File: src/rtl/mem_arbiter_if.sv
// Request/response and byte-wide memory port bundle for mem_arbiter.
// slave = arbiter side, master = requesters plus RAM/IO environment.
interface mem_arbiter_if #(
  parameter int unsigned ADDR_WIDTH = 32
);
  logic                  rdy_in;
  logic                  rob_flush_in;

  logic                  ifetch_req_in;
  logic [ADDR_WIDTH-1:0] ifetch_addr_in;
  logic                  ifetch_done_out;
  logic [31:0]           ifetch_data_out;

  logic                  lbuffer_req_in;
  logic [ADDR_WIDTH-1:0] lbuffer_addr_in;
  logic [1:0]            lbuffer_size_in;
  logic                  lbuffer_done_out;
  logic [31:0]           lbuffer_data_out;

  logic                  store_req_in;
  logic [ADDR_WIDTH-1:0] store_addr_in;
  logic [1:0]            store_size_in;
  logic [31:0]           store_data_in;
  logic                  store_done_out;

  logic                  io_buffer_full_in;
  logic [7:0]            mem_din_in;
  logic [7:0]            mem_dout_out;
  logic [ADDR_WIDTH-1:0] mem_a_out;
  logic                  mem_wr_out;

  modport slave (
    input  rdy_in, rob_flush_in,
    input  ifetch_req_in, ifetch_addr_in,
    output ifetch_done_out, ifetch_data_out,
    input  lbuffer_req_in, lbuffer_addr_in, lbuffer_size_in,
    output lbuffer_done_out, lbuffer_data_out,
    input  store_req_in, store_addr_in, store_size_in, store_data_in,
    output store_done_out,
    input  io_buffer_full_in, mem_din_in,
    output mem_dout_out, mem_a_out, mem_wr_out
  );

  modport master (
    output rdy_in, rob_flush_in,
    output ifetch_req_in, ifetch_addr_in,
    input  ifetch_done_out, ifetch_data_out,
    output lbuffer_req_in, lbuffer_addr_in, lbuffer_size_in,
    input  lbuffer_done_out, lbuffer_data_out,
    output store_req_in, store_addr_in, store_size_in, store_data_in,
    input  store_done_out,
    output io_buffer_full_in, mem_din_in,
    input  mem_dout_out, mem_a_out, mem_wr_out
  );
endinterface

File: src/rtl/mem_arbiter.sv
// Fixed-priority (store > load > fetch) arbiter serialising 1/2/4-byte transfers onto
// the byte-wide RAM/IO port. Optional macro IO_STALL_EN: stall IO stores while the IO buffer is full.
module mem_arbiter #(
  parameter int unsigned           ADDR_WIDTH   = 32,
  parameter logic [ADDR_WIDTH-1:0] IO_ADDR_BASE = ADDR_WIDTH'(32'h30000)
) (
  input logic          clk_in,
  input logic          rst_in,
  mem_arbiter_if.slave bus
);

  localparam int unsigned CNT_W  = 3;
  localparam int unsigned WORD_W = 32;

  typedef enum logic [1:0] {
    IDLE     = 2'd0,
    READ_IF  = 2'd1,
    READ_LB  = 2'd2,
    WRITE_ST = 2'd3
  } state_t;

  state_t                state;
  logic [CNT_W-1:0]      cnt;
  logic [CNT_W-1:0]      nbytes;
  logic [ADDR_WIDTH-1:0] base;
  logic [WORD_W-1:0]     wdata;
  logic [WORD_W-1:0]     rdata;

  logic [ADDR_WIDTH-1:0] cur_addr;
  logic [7:0]            wr_byte;
  logic [WORD_W-1:0]     rd_merge;
  logic                  stall_cur;
  logic                  stall_grant;
  logic                  grant_st;
  logic                  grant_lb;
  logic                  grant_if;
  logic [CNT_W-1:0]      st_bytes;
  logic [CNT_W-1:0]      lb_bytes;

  function automatic logic [CNT_W-1:0] size_bytes(input logic [1:0] size);
    logic [CNT_W-1:0] n;
    case (size)
      2'd0:    n = CNT_W'(1);
      2'd1:    n = CNT_W'(2);
      default: n = CNT_W'(4);
    endcase
    return n;
  endfunction

  // Per-cycle address/byte selection and grant qualification.
  always_comb begin
    cur_addr    = base + ADDR_WIDTH'(cnt);
    wr_byte     = wdata[7:0];
    rd_merge    = rdata;
    stall_cur   = 1'b0;
    stall_grant = 1'b0;
    st_bytes    = size_bytes(bus.store_size_in);
    lb_bytes    = size_bytes(bus.lbuffer_size_in);

    case (cnt[1:0])
      2'd1:    wr_byte = wdata[15:8];
      2'd2:    wr_byte = wdata[23:16];
      2'd3:    wr_byte = wdata[31:24];
      default: wr_byte = wdata[7:0];
    endcase

    // Byte k arrives on mem_din_in two edges after its address was driven.
    case (cnt)
      CNT_W'(2): rd_merge[7:0]   = bus.mem_din_in;
      CNT_W'(3): rd_merge[15:8]  = bus.mem_din_in;
      CNT_W'(4): rd_merge[23:16] = bus.mem_din_in;
      CNT_W'(5): rd_merge[31:24] = bus.mem_din_in;
      default:   rd_merge        = rdata;
    endcase

`ifdef IO_STALL_EN
    stall_cur   = (cur_addr >= IO_ADDR_BASE) && bus.io_buffer_full_in;
    stall_grant = (bus.store_addr_in >= IO_ADDR_BASE) && bus.io_buffer_full_in;
`endif

    grant_st = bus.store_req_in && !bus.store_done_out;
    grant_lb = bus.lbuffer_req_in && !bus.lbuffer_done_out && !bus.rob_flush_in;
    grant_if = bus.ifetch_req_in && !bus.ifetch_done_out && !bus.rob_flush_in;
  end

`ifndef IO_STALL_EN
  logic unused_io_full;
  assign unused_io_full = bus.io_buffer_full_in;
`endif

  // Arbitration FSM with all outputs registered; rdy_in low freezes everything.
  always_ff @(posedge clk_in) begin
    if (!rst_in) begin
      state                <= IDLE;
      cnt                  <= '0;
      nbytes               <= '0;
      base                 <= '0;
      wdata                <= '0;
      rdata                <= '0;
      bus.ifetch_done_out  <= 1'b0;
      bus.ifetch_data_out  <= '0;
      bus.lbuffer_done_out <= 1'b0;
      bus.lbuffer_data_out <= '0;
      bus.store_done_out   <= 1'b0;
      bus.mem_dout_out     <= '0;
      bus.mem_a_out        <= '0;
      bus.mem_wr_out       <= 1'b0;
    end else if (bus.rdy_in) begin
      bus.ifetch_done_out  <= 1'b0;
      bus.lbuffer_done_out <= 1'b0;
      bus.store_done_out   <= 1'b0;

      case (state)
        IDLE: begin
          if (grant_st) begin
            state  <= WRITE_ST;
            base   <= bus.store_addr_in;
            nbytes <= st_bytes;
            wdata  <= bus.store_data_in;
            if (stall_grant) begin
              cnt            <= '0;
              bus.mem_wr_out <= 1'b0;
            end else begin
              cnt                <= CNT_W'(1);
              bus.mem_a_out      <= bus.store_addr_in;
              bus.mem_dout_out   <= bus.store_data_in[7:0];
              bus.mem_wr_out     <= 1'b1;
              bus.store_done_out <= (st_bytes == CNT_W'(1));
            end
          end else if (grant_lb) begin
            state          <= READ_LB;
            base           <= bus.lbuffer_addr_in;
            nbytes         <= lb_bytes;
            rdata          <= '0;
            cnt            <= CNT_W'(1);
            bus.mem_a_out  <= bus.lbuffer_addr_in;
            bus.mem_wr_out <= 1'b0;
          end else if (grant_if) begin
            state          <= READ_IF;
            base           <= bus.ifetch_addr_in;
            nbytes         <= CNT_W'(4);
            rdata          <= '0;
            cnt            <= CNT_W'(1);
            bus.mem_a_out  <= bus.ifetch_addr_in;
            bus.mem_wr_out <= 1'b0;
          end
        end

        READ_IF, READ_LB: begin
          if (bus.rob_flush_in) begin
            state         <= IDLE;
            cnt           <= '0;
            bus.mem_a_out <= '0;
          end else begin
            rdata <= rd_merge;
            if (cnt == CNT_W'(nbytes + CNT_W'(1))) begin
              state         <= IDLE;
              cnt           <= '0;
              bus.mem_a_out <= '0;
              if (state == READ_IF) begin
                bus.ifetch_done_out <= 1'b1;
                bus.ifetch_data_out <= rd_merge;
              end else begin
                bus.lbuffer_done_out <= 1'b1;
                bus.lbuffer_data_out <= rd_merge;
              end
            end else begin
              cnt           <= cnt + CNT_W'(1);
              bus.mem_a_out <= (cnt < nbytes) ? cur_addr : '0;
            end
          end
        end

        WRITE_ST: begin
          if (cnt == nbytes) begin
            state            <= IDLE;
            cnt              <= '0;
            bus.mem_wr_out   <= 1'b0;
            bus.mem_a_out    <= '0;
            bus.mem_dout_out <= '0;
          end else if (stall_cur) begin
            bus.mem_wr_out <= 1'b0;
          end else begin
            cnt                <= cnt + CNT_W'(1);
            bus.mem_a_out      <= cur_addr;
            bus.mem_dout_out   <= wr_byte;
            bus.mem_wr_out     <= 1'b1;
            bus.store_done_out <= (cnt == CNT_W'(nbytes - CNT_W'(1)));
          end
        end

        default: state <= IDLE;
      endcase
    end
  end

endmodule

File: src/flat_wrapper.sv
// flat-port wrapper written by rule: the top's interface ports become plain ports
module mem_arbiter_flat 
#(
  parameter int unsigned           ADDR_WIDTH   = 32,
  parameter logic [ADDR_WIDTH-1:0] IO_ADDR_BASE = ADDR_WIDTH'(32'h30000)
)
  (clk_in, rst_in, bus_rdy_in, bus_rob_flush_in, bus_ifetch_req_in, bus_ifetch_addr_in, bus_ifetch_done_out, bus_ifetch_data_out, bus_lbuffer_req_in, bus_lbuffer_addr_in, bus_lbuffer_size_in, bus_lbuffer_done_out, bus_lbuffer_data_out, bus_store_req_in, bus_store_addr_in, bus_store_size_in, bus_store_data_in, bus_store_done_out, bus_io_buffer_full_in, bus_mem_din_in, bus_mem_dout_out, bus_mem_a_out, bus_mem_wr_out);
  mem_arbiter_if #(.ADDR_WIDTH(ADDR_WIDTH)) bus_i ();
  input logic clk_in;
  input logic rst_in;
  input wire logic [$bits(bus_i.rdy_in)-1:0] bus_rdy_in;
  input wire logic [$bits(bus_i.rob_flush_in)-1:0] bus_rob_flush_in;
  input wire logic [$bits(bus_i.ifetch_req_in)-1:0] bus_ifetch_req_in;
  input wire logic [$bits(bus_i.ifetch_addr_in)-1:0] bus_ifetch_addr_in;
  output wire logic [$bits(bus_i.ifetch_done_out)-1:0] bus_ifetch_done_out;
  output wire logic [$bits(bus_i.ifetch_data_out)-1:0] bus_ifetch_data_out;
  input wire logic [$bits(bus_i.lbuffer_req_in)-1:0] bus_lbuffer_req_in;
  input wire logic [$bits(bus_i.lbuffer_addr_in)-1:0] bus_lbuffer_addr_in;
  input wire logic [$bits(bus_i.lbuffer_size_in)-1:0] bus_lbuffer_size_in;
  output wire logic [$bits(bus_i.lbuffer_done_out)-1:0] bus_lbuffer_done_out;
  output wire logic [$bits(bus_i.lbuffer_data_out)-1:0] bus_lbuffer_data_out;
  input wire logic [$bits(bus_i.store_req_in)-1:0] bus_store_req_in;
  input wire logic [$bits(bus_i.store_addr_in)-1:0] bus_store_addr_in;
  input wire logic [$bits(bus_i.store_size_in)-1:0] bus_store_size_in;
  input wire logic [$bits(bus_i.store_data_in)-1:0] bus_store_data_in;
  output wire logic [$bits(bus_i.store_done_out)-1:0] bus_store_done_out;
  input wire logic [$bits(bus_i.io_buffer_full_in)-1:0] bus_io_buffer_full_in;
  input wire logic [$bits(bus_i.mem_din_in)-1:0] bus_mem_din_in;
  output wire logic [$bits(bus_i.mem_dout_out)-1:0] bus_mem_dout_out;
  output wire logic [$bits(bus_i.mem_a_out)-1:0] bus_mem_a_out;
  output wire logic [$bits(bus_i.mem_wr_out)-1:0] bus_mem_wr_out;
  assign bus_i.rdy_in = bus_rdy_in;
  assign bus_i.rob_flush_in = bus_rob_flush_in;
  assign bus_i.ifetch_req_in = bus_ifetch_req_in;
  assign bus_i.ifetch_addr_in = bus_ifetch_addr_in;
  assign bus_ifetch_done_out = bus_i.ifetch_done_out;
  assign bus_ifetch_data_out = bus_i.ifetch_data_out;
  assign bus_i.lbuffer_req_in = bus_lbuffer_req_in;
  assign bus_i.lbuffer_addr_in = bus_lbuffer_addr_in;
  assign bus_i.lbuffer_size_in = bus_lbuffer_size_in;
  assign bus_lbuffer_done_out = bus_i.lbuffer_done_out;
  assign bus_lbuffer_data_out = bus_i.lbuffer_data_out;
  assign bus_i.store_req_in = bus_store_req_in;
  assign bus_i.store_addr_in = bus_store_addr_in;
  assign bus_i.store_size_in = bus_store_size_in;
  assign bus_i.store_data_in = bus_store_data_in;
  assign bus_store_done_out = bus_i.store_done_out;
  assign bus_i.io_buffer_full_in = bus_io_buffer_full_in;
  assign bus_i.mem_din_in = bus_mem_din_in;
  assign bus_mem_dout_out = bus_i.mem_dout_out;
  assign bus_mem_a_out = bus_i.mem_a_out;
  assign bus_mem_wr_out = bus_i.mem_wr_out;
  mem_arbiter #(.ADDR_WIDTH(ADDR_WIDTH), .IO_ADDR_BASE(IO_ADDR_BASE)) u_core (.clk_in(clk_in), .rst_in(rst_in), .bus(bus_i));
endmodule
File: config.mk
export PLATFORM = asap7
export DESIGN_NAME = mem_arbiter_flat
export DESIGN_NICKNAME = d
export VERILOG_FILES = /design/src/rtl/mem_arbiter_if.sv /design/src/rtl/mem_arbiter.sv /design/src/flat_wrapper.sv
export SDC_FILE = /design/constraint.sdc
export NUM_CORES = 1
export LEC_CHECK = 0
export ABC_AREA = 1
export BUFFER_PORTS_ARGS = -buffer_cell BUFx4_ASAP7_75t_R
export CAP_MARGIN = 20
export CORE_UTILIZATION = 57
export CORNER = BC
export CTS_CLUSTER_SIZE = 10
export DETAILED_ROUTE_END_ITERATION = 8
export GPL_TIMING_DRIVEN = 0
export PLACE_DENSITY = 0.8
export RECOVER_POWER = 50
export SETUP_SLACK_MARGIN = 10.0
export SYNTH_ARGS = -nofsm -noshare
export SYNTH_HDL_FRONTEND = slang
export SYNTH_SLANG_ARGS = --single-unit
export TNS_END_PERCENT = 30
File: constraint.sdc
# times in ps, capacitances in fF
create_clock -name clk_in -period 300 [get_ports clk_in]
set_input_delay 60 -clock clk_in [delete_from_list [all_inputs] [get_ports clk_in]]
set_output_delay 60 -clock clk_in [all_outputs]
set_load 2 [all_outputs]
==> results of run 1 <==
## path summary, 6_finish.rpt
check | cells past startpoint | to | slack [ps] | start
worst min-delay path | 2 | u_core.wdata[27] | 13 | bus_store_data_in[27]
worst min register to register | 1 | u_core.bus.ifetch_data_out[30] | 36 | u_core.bus.ifetch_data_out[30]
worst max-delay path | 9 | u_core.bus.mem_a_out[12] | 26 | u_core.state[1]
worst max register to register | 9 | u_core.bus.mem_a_out[12] | 26 | u_core.state[1]
## where the power goes
group,total (W),switching [W],internal [W]
clock,0.000758,0.000367,0.000391
sequential,0.00131,0.0000820,0.00123
combinational,0.000895,0.000471,0.000424
total,0.00296,0.000920,0.00204
## metrics by stage
| stage | power (W) | cells | setup slack (ps) | hold WS (ps) |
|---|---|---|---|---|
| final | 0.00296 | 1834 | 26.2 | 12.9 |
| after global routing | 0.00304 | 1834 | 19.5 | 8.22 |
| after CTS | 0.00296 | 1834 | 38.4 | 10.3 |
| after detailed placement | 0.00223 | 1801 | 19.6 | 36.2 |
| after global placement | 0.00222 | 1801 | 20.1 | 36.0 |
| after floorplan | 0.00201 | 1421 | 64.0 | 35.1 |
## state kept, by name, summed over array words and instances (netlist names)
register / flops
u_core.bus.ifetch_data_out: 32
u_core.state: 2
u_core.rdata: 32
u_core.bus.ifetch_done_out: 1
u_core.nbytes: 3
u_core.wdata: 32
u_core.bus.mem_wr_out: 1
u_core.bus.store_done_out: 1
u_core.bus.mem_dout_out: 8
u_core.bus.mem_a_out: 32
u_core.cnt: 3
u_core.bus.lbuffer_done_out: 1
u_core.bus.lbuffer_data_out: 32
u_core.base: 32
## routing by layer
metal | share of wire [%] | global-route usage, % | vias up | routed length, um
M7 | 0 | 0 | - | 0
M6 | 0 | 0 | 0 | 0
M5 | 4.2 | 3.62 | 0 | 180
M4 | 9.9 | 3.24 | 178 | 428
M3 | 49 | 28.2 | 850 | 2090
M2 | 37 | 30.3 | 7221 | 1610
M1 | - | - | 5249 | -
## synth_stat cells (all sizes together) (6+ instances only)
cell type  instances
OAI21             66
AND2              18
AND3              77
AO22              12
AO21             117
DFFHQN           212
OA211             50
BUF               99
XOR2              19
NOR2              92
AO221             21
AOI21            133
OR4                9
INV              217
OR3                6
OA21              68
NAND3             17
AOI211            14
NAND2            155
## cell type report
class	instances	area [sq um]	share of cell area (%)
well taps	128	3.73	1.80
flip-flops and latches	212	61.8	29.8
plain buffers	99	8.33	4.01
clock buffers	32	4.71	2.27
clock inverters	1	0.0729	0.0352
repair buffers	252	25.7	12.4
multi-input cells	893	93.4	45.0
inverters	217	9.61	4.63
## kinds of logic after synthesis
group / Yosys count
flops: 212
buf+inv: 316
simple gates: 385
compound gates: 486
fa+ha+maj: 1
xor+xnor: 21
==> results by group, run 1 <==
Critical path
  – Crit path DAT: 334 ps
  – Startpoint class of the critical path: flop
  – Critical path buffer and inverter count: 4
  – Top cell family by delay on the critical path: buffers and inverters
  – CP max FO: 10
  – Crit Path Class: reg -> reg
  – Sort of element at the end of the critical path: flop
  – Data required time at the worst endpoint: 360 ps
  – List of cells traversed by the critical path: AND2x2, INVx1, OR2x2, OA21x2, BUFx2, INVx1, BUFx2, AOI21x1, AOI21x1
  – CP max stage cell: DFFHQNx1
  – Highest cell delay on the worst timing path: 52 ps

Clocking
  – Num Clock Sinks: 212
  – Clk slew on worst S/H paths: 13 ps
  – Worst-case clock buffer depth: 3
  – # resized after CTS: 0
  – Hold-fix buffers, CTS: 0
  – Number of H-tree levels: 1
  – Setup fix buffers added after clock tree synthesis: 0
  – CTS tree: done
  – Clock tree root buffer cell: BUFx4
  – Number of buffers created by CTS: 25
  – Worst-Skew Late Latency: 72 ps

STA
  – Final TNS setup: 0 ps
  – Endpoints failing hold: 0
  – Clock tree skew after final layout: 5.31 ps
  – Relative slew margins: 73.8%
  – Number of max-slew violations in the final report: 0
  – Max frequency: 3.65 GHz
  – Share of the clock period used by the worst path after layout: 91.3%
  – Min cycle time layout: 274 ps
  – Slew at the pin with the worst max-slew slack: 83.9 ps
  – Final count of negative-setup-slack endpoints: 0
  – RSZ-0062 raised after global routing: no

Drt
  – # DRC: 0
  – Detail Route Antenna Nets: 0
  – DR WL/cell: 2.35 um
  – DRT iter0 DRCs: 192
  – Drt via density: 7.36
  – Total detailed-routing wirelength: 4310 um
  – TritonRoute pass-1 iters: 4
  – Total via count in the routed design: 13.5k

Outcome
  – Outcome: complete, no violations

Synthesis
  – Yosys warning total: 1
  – Basic-gate share of the synthesized area counting and, or, nand and nor cells: 20.7%
  – Number of cells produced by synthesis: 1421
  – Mean cell area of the mapped netlist: 0.122 sq um
  – Largest family of logic cells by synthesized area: compound AO/OA/AOI/OAI gates
  – Synth Register Bits: 212
  – Compound-gate portion of the synthesized area: 31.2%
  – Area share of the leading cell type in the synthesized netlist: 35.7%
  – Top FF cell, synth: DFFHQNx1
  – Post-synthesis adder-cell area fraction: 0.118%
  – Share of the synthesized netlist area taken by xor and xnor gates: 1.94%
  – Net count after synthesis: 1570
  – Post-synth ARST share: 0%
  – Cell type with the largest total area after synthesis: DFFHQNx1
  – Top cells by area, synth: DFFHQNx1, AOI21x1, NAND2x1, AO21x1, INVx1
  – Count of cell types in the netlist: 41
  – Sequential cell area fraction in the yosys report: 35.7%
  – Area of the mapped netlist: 173 sq um

Placed design
  – Area after detailed placement: 203 sq um
  – HPWL after DPL: 3350 um
  – Number of buffer cells added on primary ports: 252
  – Placer's final routability congestion estimate: 0.580

Pwr
  – Reported leakage power: 126 nW
  – PwrDens: 14300 nW/um^2
  – Maximum resistive drop on vdd: 3.99 mV

Global routing
  – Global-route wire length before repair: 6640 um
  – Largest net degree at the start of global routing: 13
  – Aggregate global routing overflow: 0
  – GRT Overall Usage: 13.5%
  – Via count of the first global-routing pass: 12.9k

Hold path
  – Class of the tightest hold or removal check: in -> reg

Finish
  – Layout cell share with drive strength beyond 1: 32.4%
  – Antenna cell count: 0
  – Number of filler instances in the final layout: 1709
  – Layout overhead on the synthesized area: 19.7%
  – Most used cells in the layout excluding fill and tap cells: BUFx4, INVx1, DFFHQNx1, NAND2x1, AOI21x1
  – Layout Utilization: 69.0%
  – Commonest non-fill, non-tap cell in the layout: BUFx4
  – Final net count: 1849
  – Layout Cell Area excl Fill: 207 sq um

Floorplan
  – Vertical die dimension: 19.4 um
  – Placeable Area: 300 sq um
  – Ports: 256
  – Floorplan die width: 19.4 um
  – Initial Utilization: 57.7%
  – # rows: 64
  – Die area: 378 sq um

Run
  – Max-cap viol count: 0
(Power assumes the default switching activity.)
==> inputs of run 2 (changes only) <==
SETUP_SLACK_MARGIN = 50.0   (was 10.0)
==> run 2 against run 1 <==
Compared with the run above:
- sequential share of layout area shrank 0.18 points
- power grew 0.13%
- core utilization grew 0.41 points
- design area grew 0.60%
- critical endpoint is now u_core.bus.lbuffer_data_out[26]
==> results by group, run 2 (synthesized netlist as in run 1, its figures left out) <==
STA
  – Minimum setup slack in the final design: 44.5 ps
  – Clock tree skew after final layout: 5.20 ps
  – RSZ-0062 raised after global routing: yes
  – Min cycle time layout: 256 ps
  – Slew at the pin with the worst max-slew slack: 80.5 ps
  – Final TNS setup: 0 ps
  – Number of max-slew violations in the final report: 0
  – Final count of negative-setup-slack endpoints: 0
  – Max frequency: 3.91 GHz
  – Share of the clock period used by the worst path after layout: 85.2%
  – Relative slew margins: 74.8%
  – Endpoints failing hold: 0

Clocking
  – Number of buffers created by CTS: 25
  – Number of H-tree levels: 1
  – Worst-Skew Late Latency: 73 ps
  – Clk slew on worst S/H paths: 12 ps
  – Clock tree root buffer cell: BUFx4
  – CTS tree: done
  – Num Clock Sinks: 212
  – Worst-case clock buffer depth: 3

Critical path
  – Top cell family by delay on the critical path: buffers and inverters
  – Sort of element at the end of the critical path: flop
  – Crit path DAT: 315 ps
  – List of cells traversed by the critical path: BUFx2, XOR2x2, XOR2x2, AND3x1, NAND2x1, BUFx2, OAI21x1, AOI21x1
  – Highest cell delay on the worst timing path: 45 ps
  – CP max stage cell: DFFHQNx1
  – Startpoint class of the critical path: flop
  – Data required time at the worst endpoint: 359 ps
  – Critical path buffer and inverter count: 2
  – Crit Path Class: reg -> reg
  – CP max FO: 10

Placed design
  – Number of buffer cells added on primary ports: 252
  – Setup slack at placement: 19.6 ps
  – Placed cell count: 1801
  – HPWL after DPL: 3350 um
  – Placer's final routability congestion estimate: 0.580

Drt
  – TritonRoute pass-1 iters: 4
  – Drt via density: 7.34
  – Routed wl M3: 2100 um
  – DRT iter0 DRCs: 184
  – # DRC: 0
  – M4 wire len: 427 um
  – DR WL/cell: 2.34 um
  – Total via count in the routed design: 13.5k
  – M2 wire length: 1600 um
  – Total detailed-routing wirelength: 4310 um
  – Detail Route Antenna Nets: 0

Floorplan
  – Ports: 256
  – Vertical die dimension: 19.4 um
  – Die area: 378 sq um
  – Placeable Area: 300 sq um
  – Initial Utilization: 57.7%
  – # rows: 64
  – Floorplan die width: 19.4 um

Finish
  – Number of filler instances in the final layout: 1694
  – Final instance count without filler cells: 1842
  – Commonest non-fill, non-tap cell in the layout: BUFx4
  – Antenna cell count: 0
  – Most used cells in the layout excluding fill and tap cells: BUFx4, INVx1, DFFHQNx1, NAND2x1, AOI21x1
  – Final net count: 1857
  – Layout Utilization: 69.4%
  – Multi-input gate area in the final layout: 93.9 sq um
  – Layout cell share with drive strength beyond 1: 32.9%
  – Combined flip-flop and latch cell area: 61.8 sq um
  – Layout overhead on the synthesized area: 20.4%

Pwr
  – Reported leakage power: 128 nW
  – Maximum resistive drop on vdd: 4.02 mV
  – Power after layout: 0.00297 W
  – PwrDens: 14200 nW/um^2

Global routing
  – GRT Overall Usage: 13.5%
  – Global-route wire length before repair: 6640 um
  – Aggregate global routing overflow: 0
  – Largest net degree at the start of global routing: 13
  – Via count of the first global-routing pass: 12.9k

Outcome
  – Outcome: complete, no violations

Run
  – Max-cap viol count: 0

Hold path
  – Class of the tightest hold or removal check: in -> reg
==> run 2: cell types whose count changed in the layout (fill, tap and decap cells not counted), sizes merged <==
cell and change:
BUF +7, NOR2 +1
==> run 2: area by class of cell <==
cell class,count,area share [%]
Tap cell,128,1.79
Clock buffer,32,2.26
Sequential cell,212,29.6
Clock inverter,1,0.0349
Buffer,99,4.05
Inverter,217,4.62
Timing Repair Buffer,259,12.6
Multi-Input combinational cell,894,45.0
==> run 2: what timing repair did <==
item / 4_1_cts / 5_1_grt
setup buffers: 0 / 7
resized for setup: 2 / 12
hold buffers: 0 / 0
pin swaps: 1 / 6
setup endpoints to repair: 16 / 72
gates cloned: 0 / 1
==> run 2: metal layers <==
| layer | share of wire (%) | vias up | global-route usage [%] |
|---|---|---|---|
| M6 | 0 | 0 | 0 |
| M2 | 37 | 7251 | 30.2 |
| M5 | 4.3 | 0 | 3.62 |
| M7 | 0 | - | 0 |
| M3 | 49 | 829 | 28.2 |
| M4 | 9.9 | 175 | 3.33 |
| M1 | - | 5264 | - |
==> run 2: per-stage QoR <==
stage	hold WS (ps)	cell area, sq um
2_1_floorplan	35.1	173
5_1_grt	8.22	209
3_5_place_dp	36.2	203
4_1_cts	10.3	208
6_report	12.3	209
3_3_place_gp	36.0	203
==> run 2: power breakdown <==
group,internal [W],switching [W]
Sequential,0.00123,0.0000819
Combinational,0.000427,0.000472
Clock,0.000391,0.000367
==> run 2: path summary, 6_finish.rpt <==
check                                 startpoint  slack [ps]                               to  depth (start not counted)
setup / recovery                   u_core.cnt[1]          44  u_core.bus.lbuffer_data_out[26]                          8
hold / removal             bus_store_data_in[27]          12                 u_core.wdata[27]                          2
setup reg to reg                   u_core.cnt[1]          44  u_core.bus.lbuffer_data_out[26]                          8
hold reg to reg   u_core.bus.ifetch_data_out[30]          36   u_core.bus.ifetch_data_out[30]                          1
==> inputs of run 3 (changes only) <==
CTS_CLUSTER_DIAMETER = 25   (was default)
clock period = 240 ps   (was 300 ps; I/O delays follow)
==> run 3 against run 2 <==
Compared with the run above:
- core utilization grew 6.1 points
- power grew 30%
- maximum frequency grew 10%
- largest cell class unchanged
- largest power group unchanged
- highest routed layer unchanged
==> results by group, run 3 (synthesized netlist as in run 1, its figures left out) <==
Outcome
  – Outcome: complete, no violations

Finish
  – Final net count: 1980
  – Layout overhead on the synthesized area: 31.0%
  – Antenna cell count: 0
  – Most used cells in the layout excluding fill and tap cells: BUFx4, DFFHQNx1, INVx1, AOI21x1, NAND2x1
  – Layout cell share with drive strength beyond 1: 40.4%
  – Final instance count without filler cells: 1960
  – Commonest non-fill, non-tap cell in the layout: BUFx4
  – Number of filler instances in the final layout: 1454

Pwr
  – PwrDens: 17000 nW/um^2
  – Reported leakage power: 154 nW
  – Maximum resistive drop on vdd: 5.20 mV

Critical path
  – Critical register-to-register path endpoint: u_core.bus.lbuffer_done_out
  – Data required time at the worst endpoint: 304 ps
  – Startpoint of the worst-slack reg-to-reg timing path: u_core.cnt[1]
  – Crit Path Class: reg -> reg
  – Top cell family by delay on the critical path: buffers and inverters
  – Startpoint class of the critical path: flop
  – Sort of element at the end of the critical path: flop
  – Path depth of the worst reg2reg path: 9
  – Critical path buffer and inverter count: 4
  – Setup slack of the most critical reg-to-reg path: 8 ps
  – Crit path DAT: 295 ps
  – List of cells traversed by the critical path: BUFx3, XOR2x2, XOR2x2, AND3x4, BUFx6f, NAND2x2, BUFx3, INVx1, OA21x2
  – Highest cell delay on the worst timing path: 39 ps
  – CP max FO: 6
  – CP max stage cell: DFFHQNx1

Clocking
  – Worst-Skew Late Latency: 75 ps
  – Number of buffers created by CTS: 25
  – Clk slew on worst S/H paths: 12 ps
  – Clock tree root buffer cell: BUFx4
  – Worst-case clock buffer depth: 3
  – Num Clock Sinks: 212
  – Number of H-tree levels: 1
  – CTS tree: done

Floorplan
  – Vertical die dimension: 19.4 um
  – # rows: 64
  – Ports: 256
  – Initial Utilization: 57.7%
  – Floorplan die width: 19.4 um
  – Placeable Area: 300 sq um
  – Die area: 378 sq um

Drt
  – Total detailed-routing wirelength: 4700 um
  – Total via count in the routed design: 14.5k
  – DRT iter0 DRCs: 234
  – # DRC: 0
  – DR WL/cell: 2.40 um
  – Drt via density: 7.40
  – TritonRoute pass-1 iters: 4
  – Detail Route Antenna Nets: 0

Run
  – Max-cap viol count: 0

Placed design
  – HPWL after DPL: 3320 um
  – Setup slack at placement: -19.1 ps
  – Placed cell count: 1801
  – Number of buffer cells added on primary ports: 252
  – Placer's final routability congestion estimate: 0.581

Global routing
  – GRT Overall Usage: 14.1%
  – Via count of the first global-routing pass: 13.3k
  – Largest net degree at the start of global routing: 14
  – Aggregate global routing overflow: 0
  – Global-route wire length before repair: 6930 um

STA
  – Endpoints failing hold: 0
  – Minimum setup slack in the final design: 8.45 ps
  – Min cycle time layout: 232 ps
  – Share of the clock period used by the worst path after layout: 96.5%
  – Slew at the pin with the worst max-slew slack: 75.0 ps
  – RSZ-0062 raised after global routing: yes
  – Number of max-slew violations in the final report: 0
  – Max frequency: 4.32 GHz
  – Relative slew margins: 76.6%
  – Clock tree skew after final layout: 6.84 ps
  – Final count of negative-setup-slack endpoints: 0

Hold path
  – Class of the tightest hold or removal check: in -> reg
  – Hold Path End: u_core.base[9]
  – Worst min-delay path startpoint: bus_ifetch_addr_in[9]
  – Worst hold path depth: 4
## run 3: cell count changes in the layout (fill, tap and decap cells not counted), sizes merged
| cell | previous run | this run |
|---|---|---|
| BUF | 390 | 506 |
| CKINVDC | 0 | 1 |
| NAND2 | 155 | 156 |
## run 3: worst max path at each step
stage                                    startpoint                             end  slack [ps]  cells past startpoint
final                                 u_core.cnt[1]     u_core.bus.lbuffer_done_out           8                      9
after global routing      u_core.bus.store_done_out                 u_core.wdata[8]           5                      7
after CTS                             u_core.cnt[1]  u_core.bus.ifetch_data_out[18]          14                      8
after detailed placement           bus_store_req_in                  u_core.base[0]         -19                      8
after global placement             bus_store_req_in                  u_core.base[0]         -20                      8
after floorplan                       u_core.cnt[1]        u_core.bus.mem_a_out[16]          14                      9
## run 3: stage by stage
stage	TNS [ps]	hold slack [ps]	cell area, sq um	utilization [%]	total power [W]
final	0	6.72	227	75.6	0.00386
after floorplan	0	35.1	174	-	0.00253
after global routing	0	3.48	227	75.6	0.00395
after global placement	-989	36.0	203	67.7	0.00279
after CTS	0	0.235	221	73.6	0.00382
after detailed placement	-1027	36.2	203	67.7	0.00280
## run 3: power breakdown
group | switching [W] | total [W] | internal (W)
Sequential | 0.000102 | 0.00164 | 0.00153
Clock | 0.000468 | 0.000926 | 0.000459
Combinational | 0.000652 | 0.00130 | 0.000647
## run 3: routing by layer
layer / global-route usage (%) / wire length, um / up-vias
M7: 0 / 0 / -
M5: 4.24 / 219 / 0
M3: 29.3 / 2290 / 1101
M4: 3.16 / 523 / 194
M6: 0 / 0 / 0
M2: 31.9 / 1670 / 7697
M1: - / - / 5505
## run 3: worst register-to-register path: stages (launching register included)
cell      delay [ps]
DFFHQNx1          39
BUFx3             19
XOR2x2            30
XOR2x2            29
AND3x4            26
BUFx6f            14
NAND2x2           13
BUFx3             20
INVx1             14
OA21x2            19
## run 3: timing repair
action | CTS | global route
hold endpoints to repair | 26 | 7
setup buffers | 58 | 22
setup endpoints to repair | 283 | 314
pin swaps | 36 | 25
resized for setup | 136 | 64
hold buffers | 26 | 7
cloned | 8 | 10
## run 3: cell type report
type	count	area (sq um)	area share, %
Clock inverter	2	0.437	0.193
Timing Repair Buffer	381	39.0	17.2
Sequential cell	212	61.9	27.3
Inverter	217	9.97	4.39
Buffer	99	11.2	4.94
Clock buffer	26	4.23	1.86
Tap cell	128	3.73	1.64
Multi-Input combinational cell	895	96.6	42.5
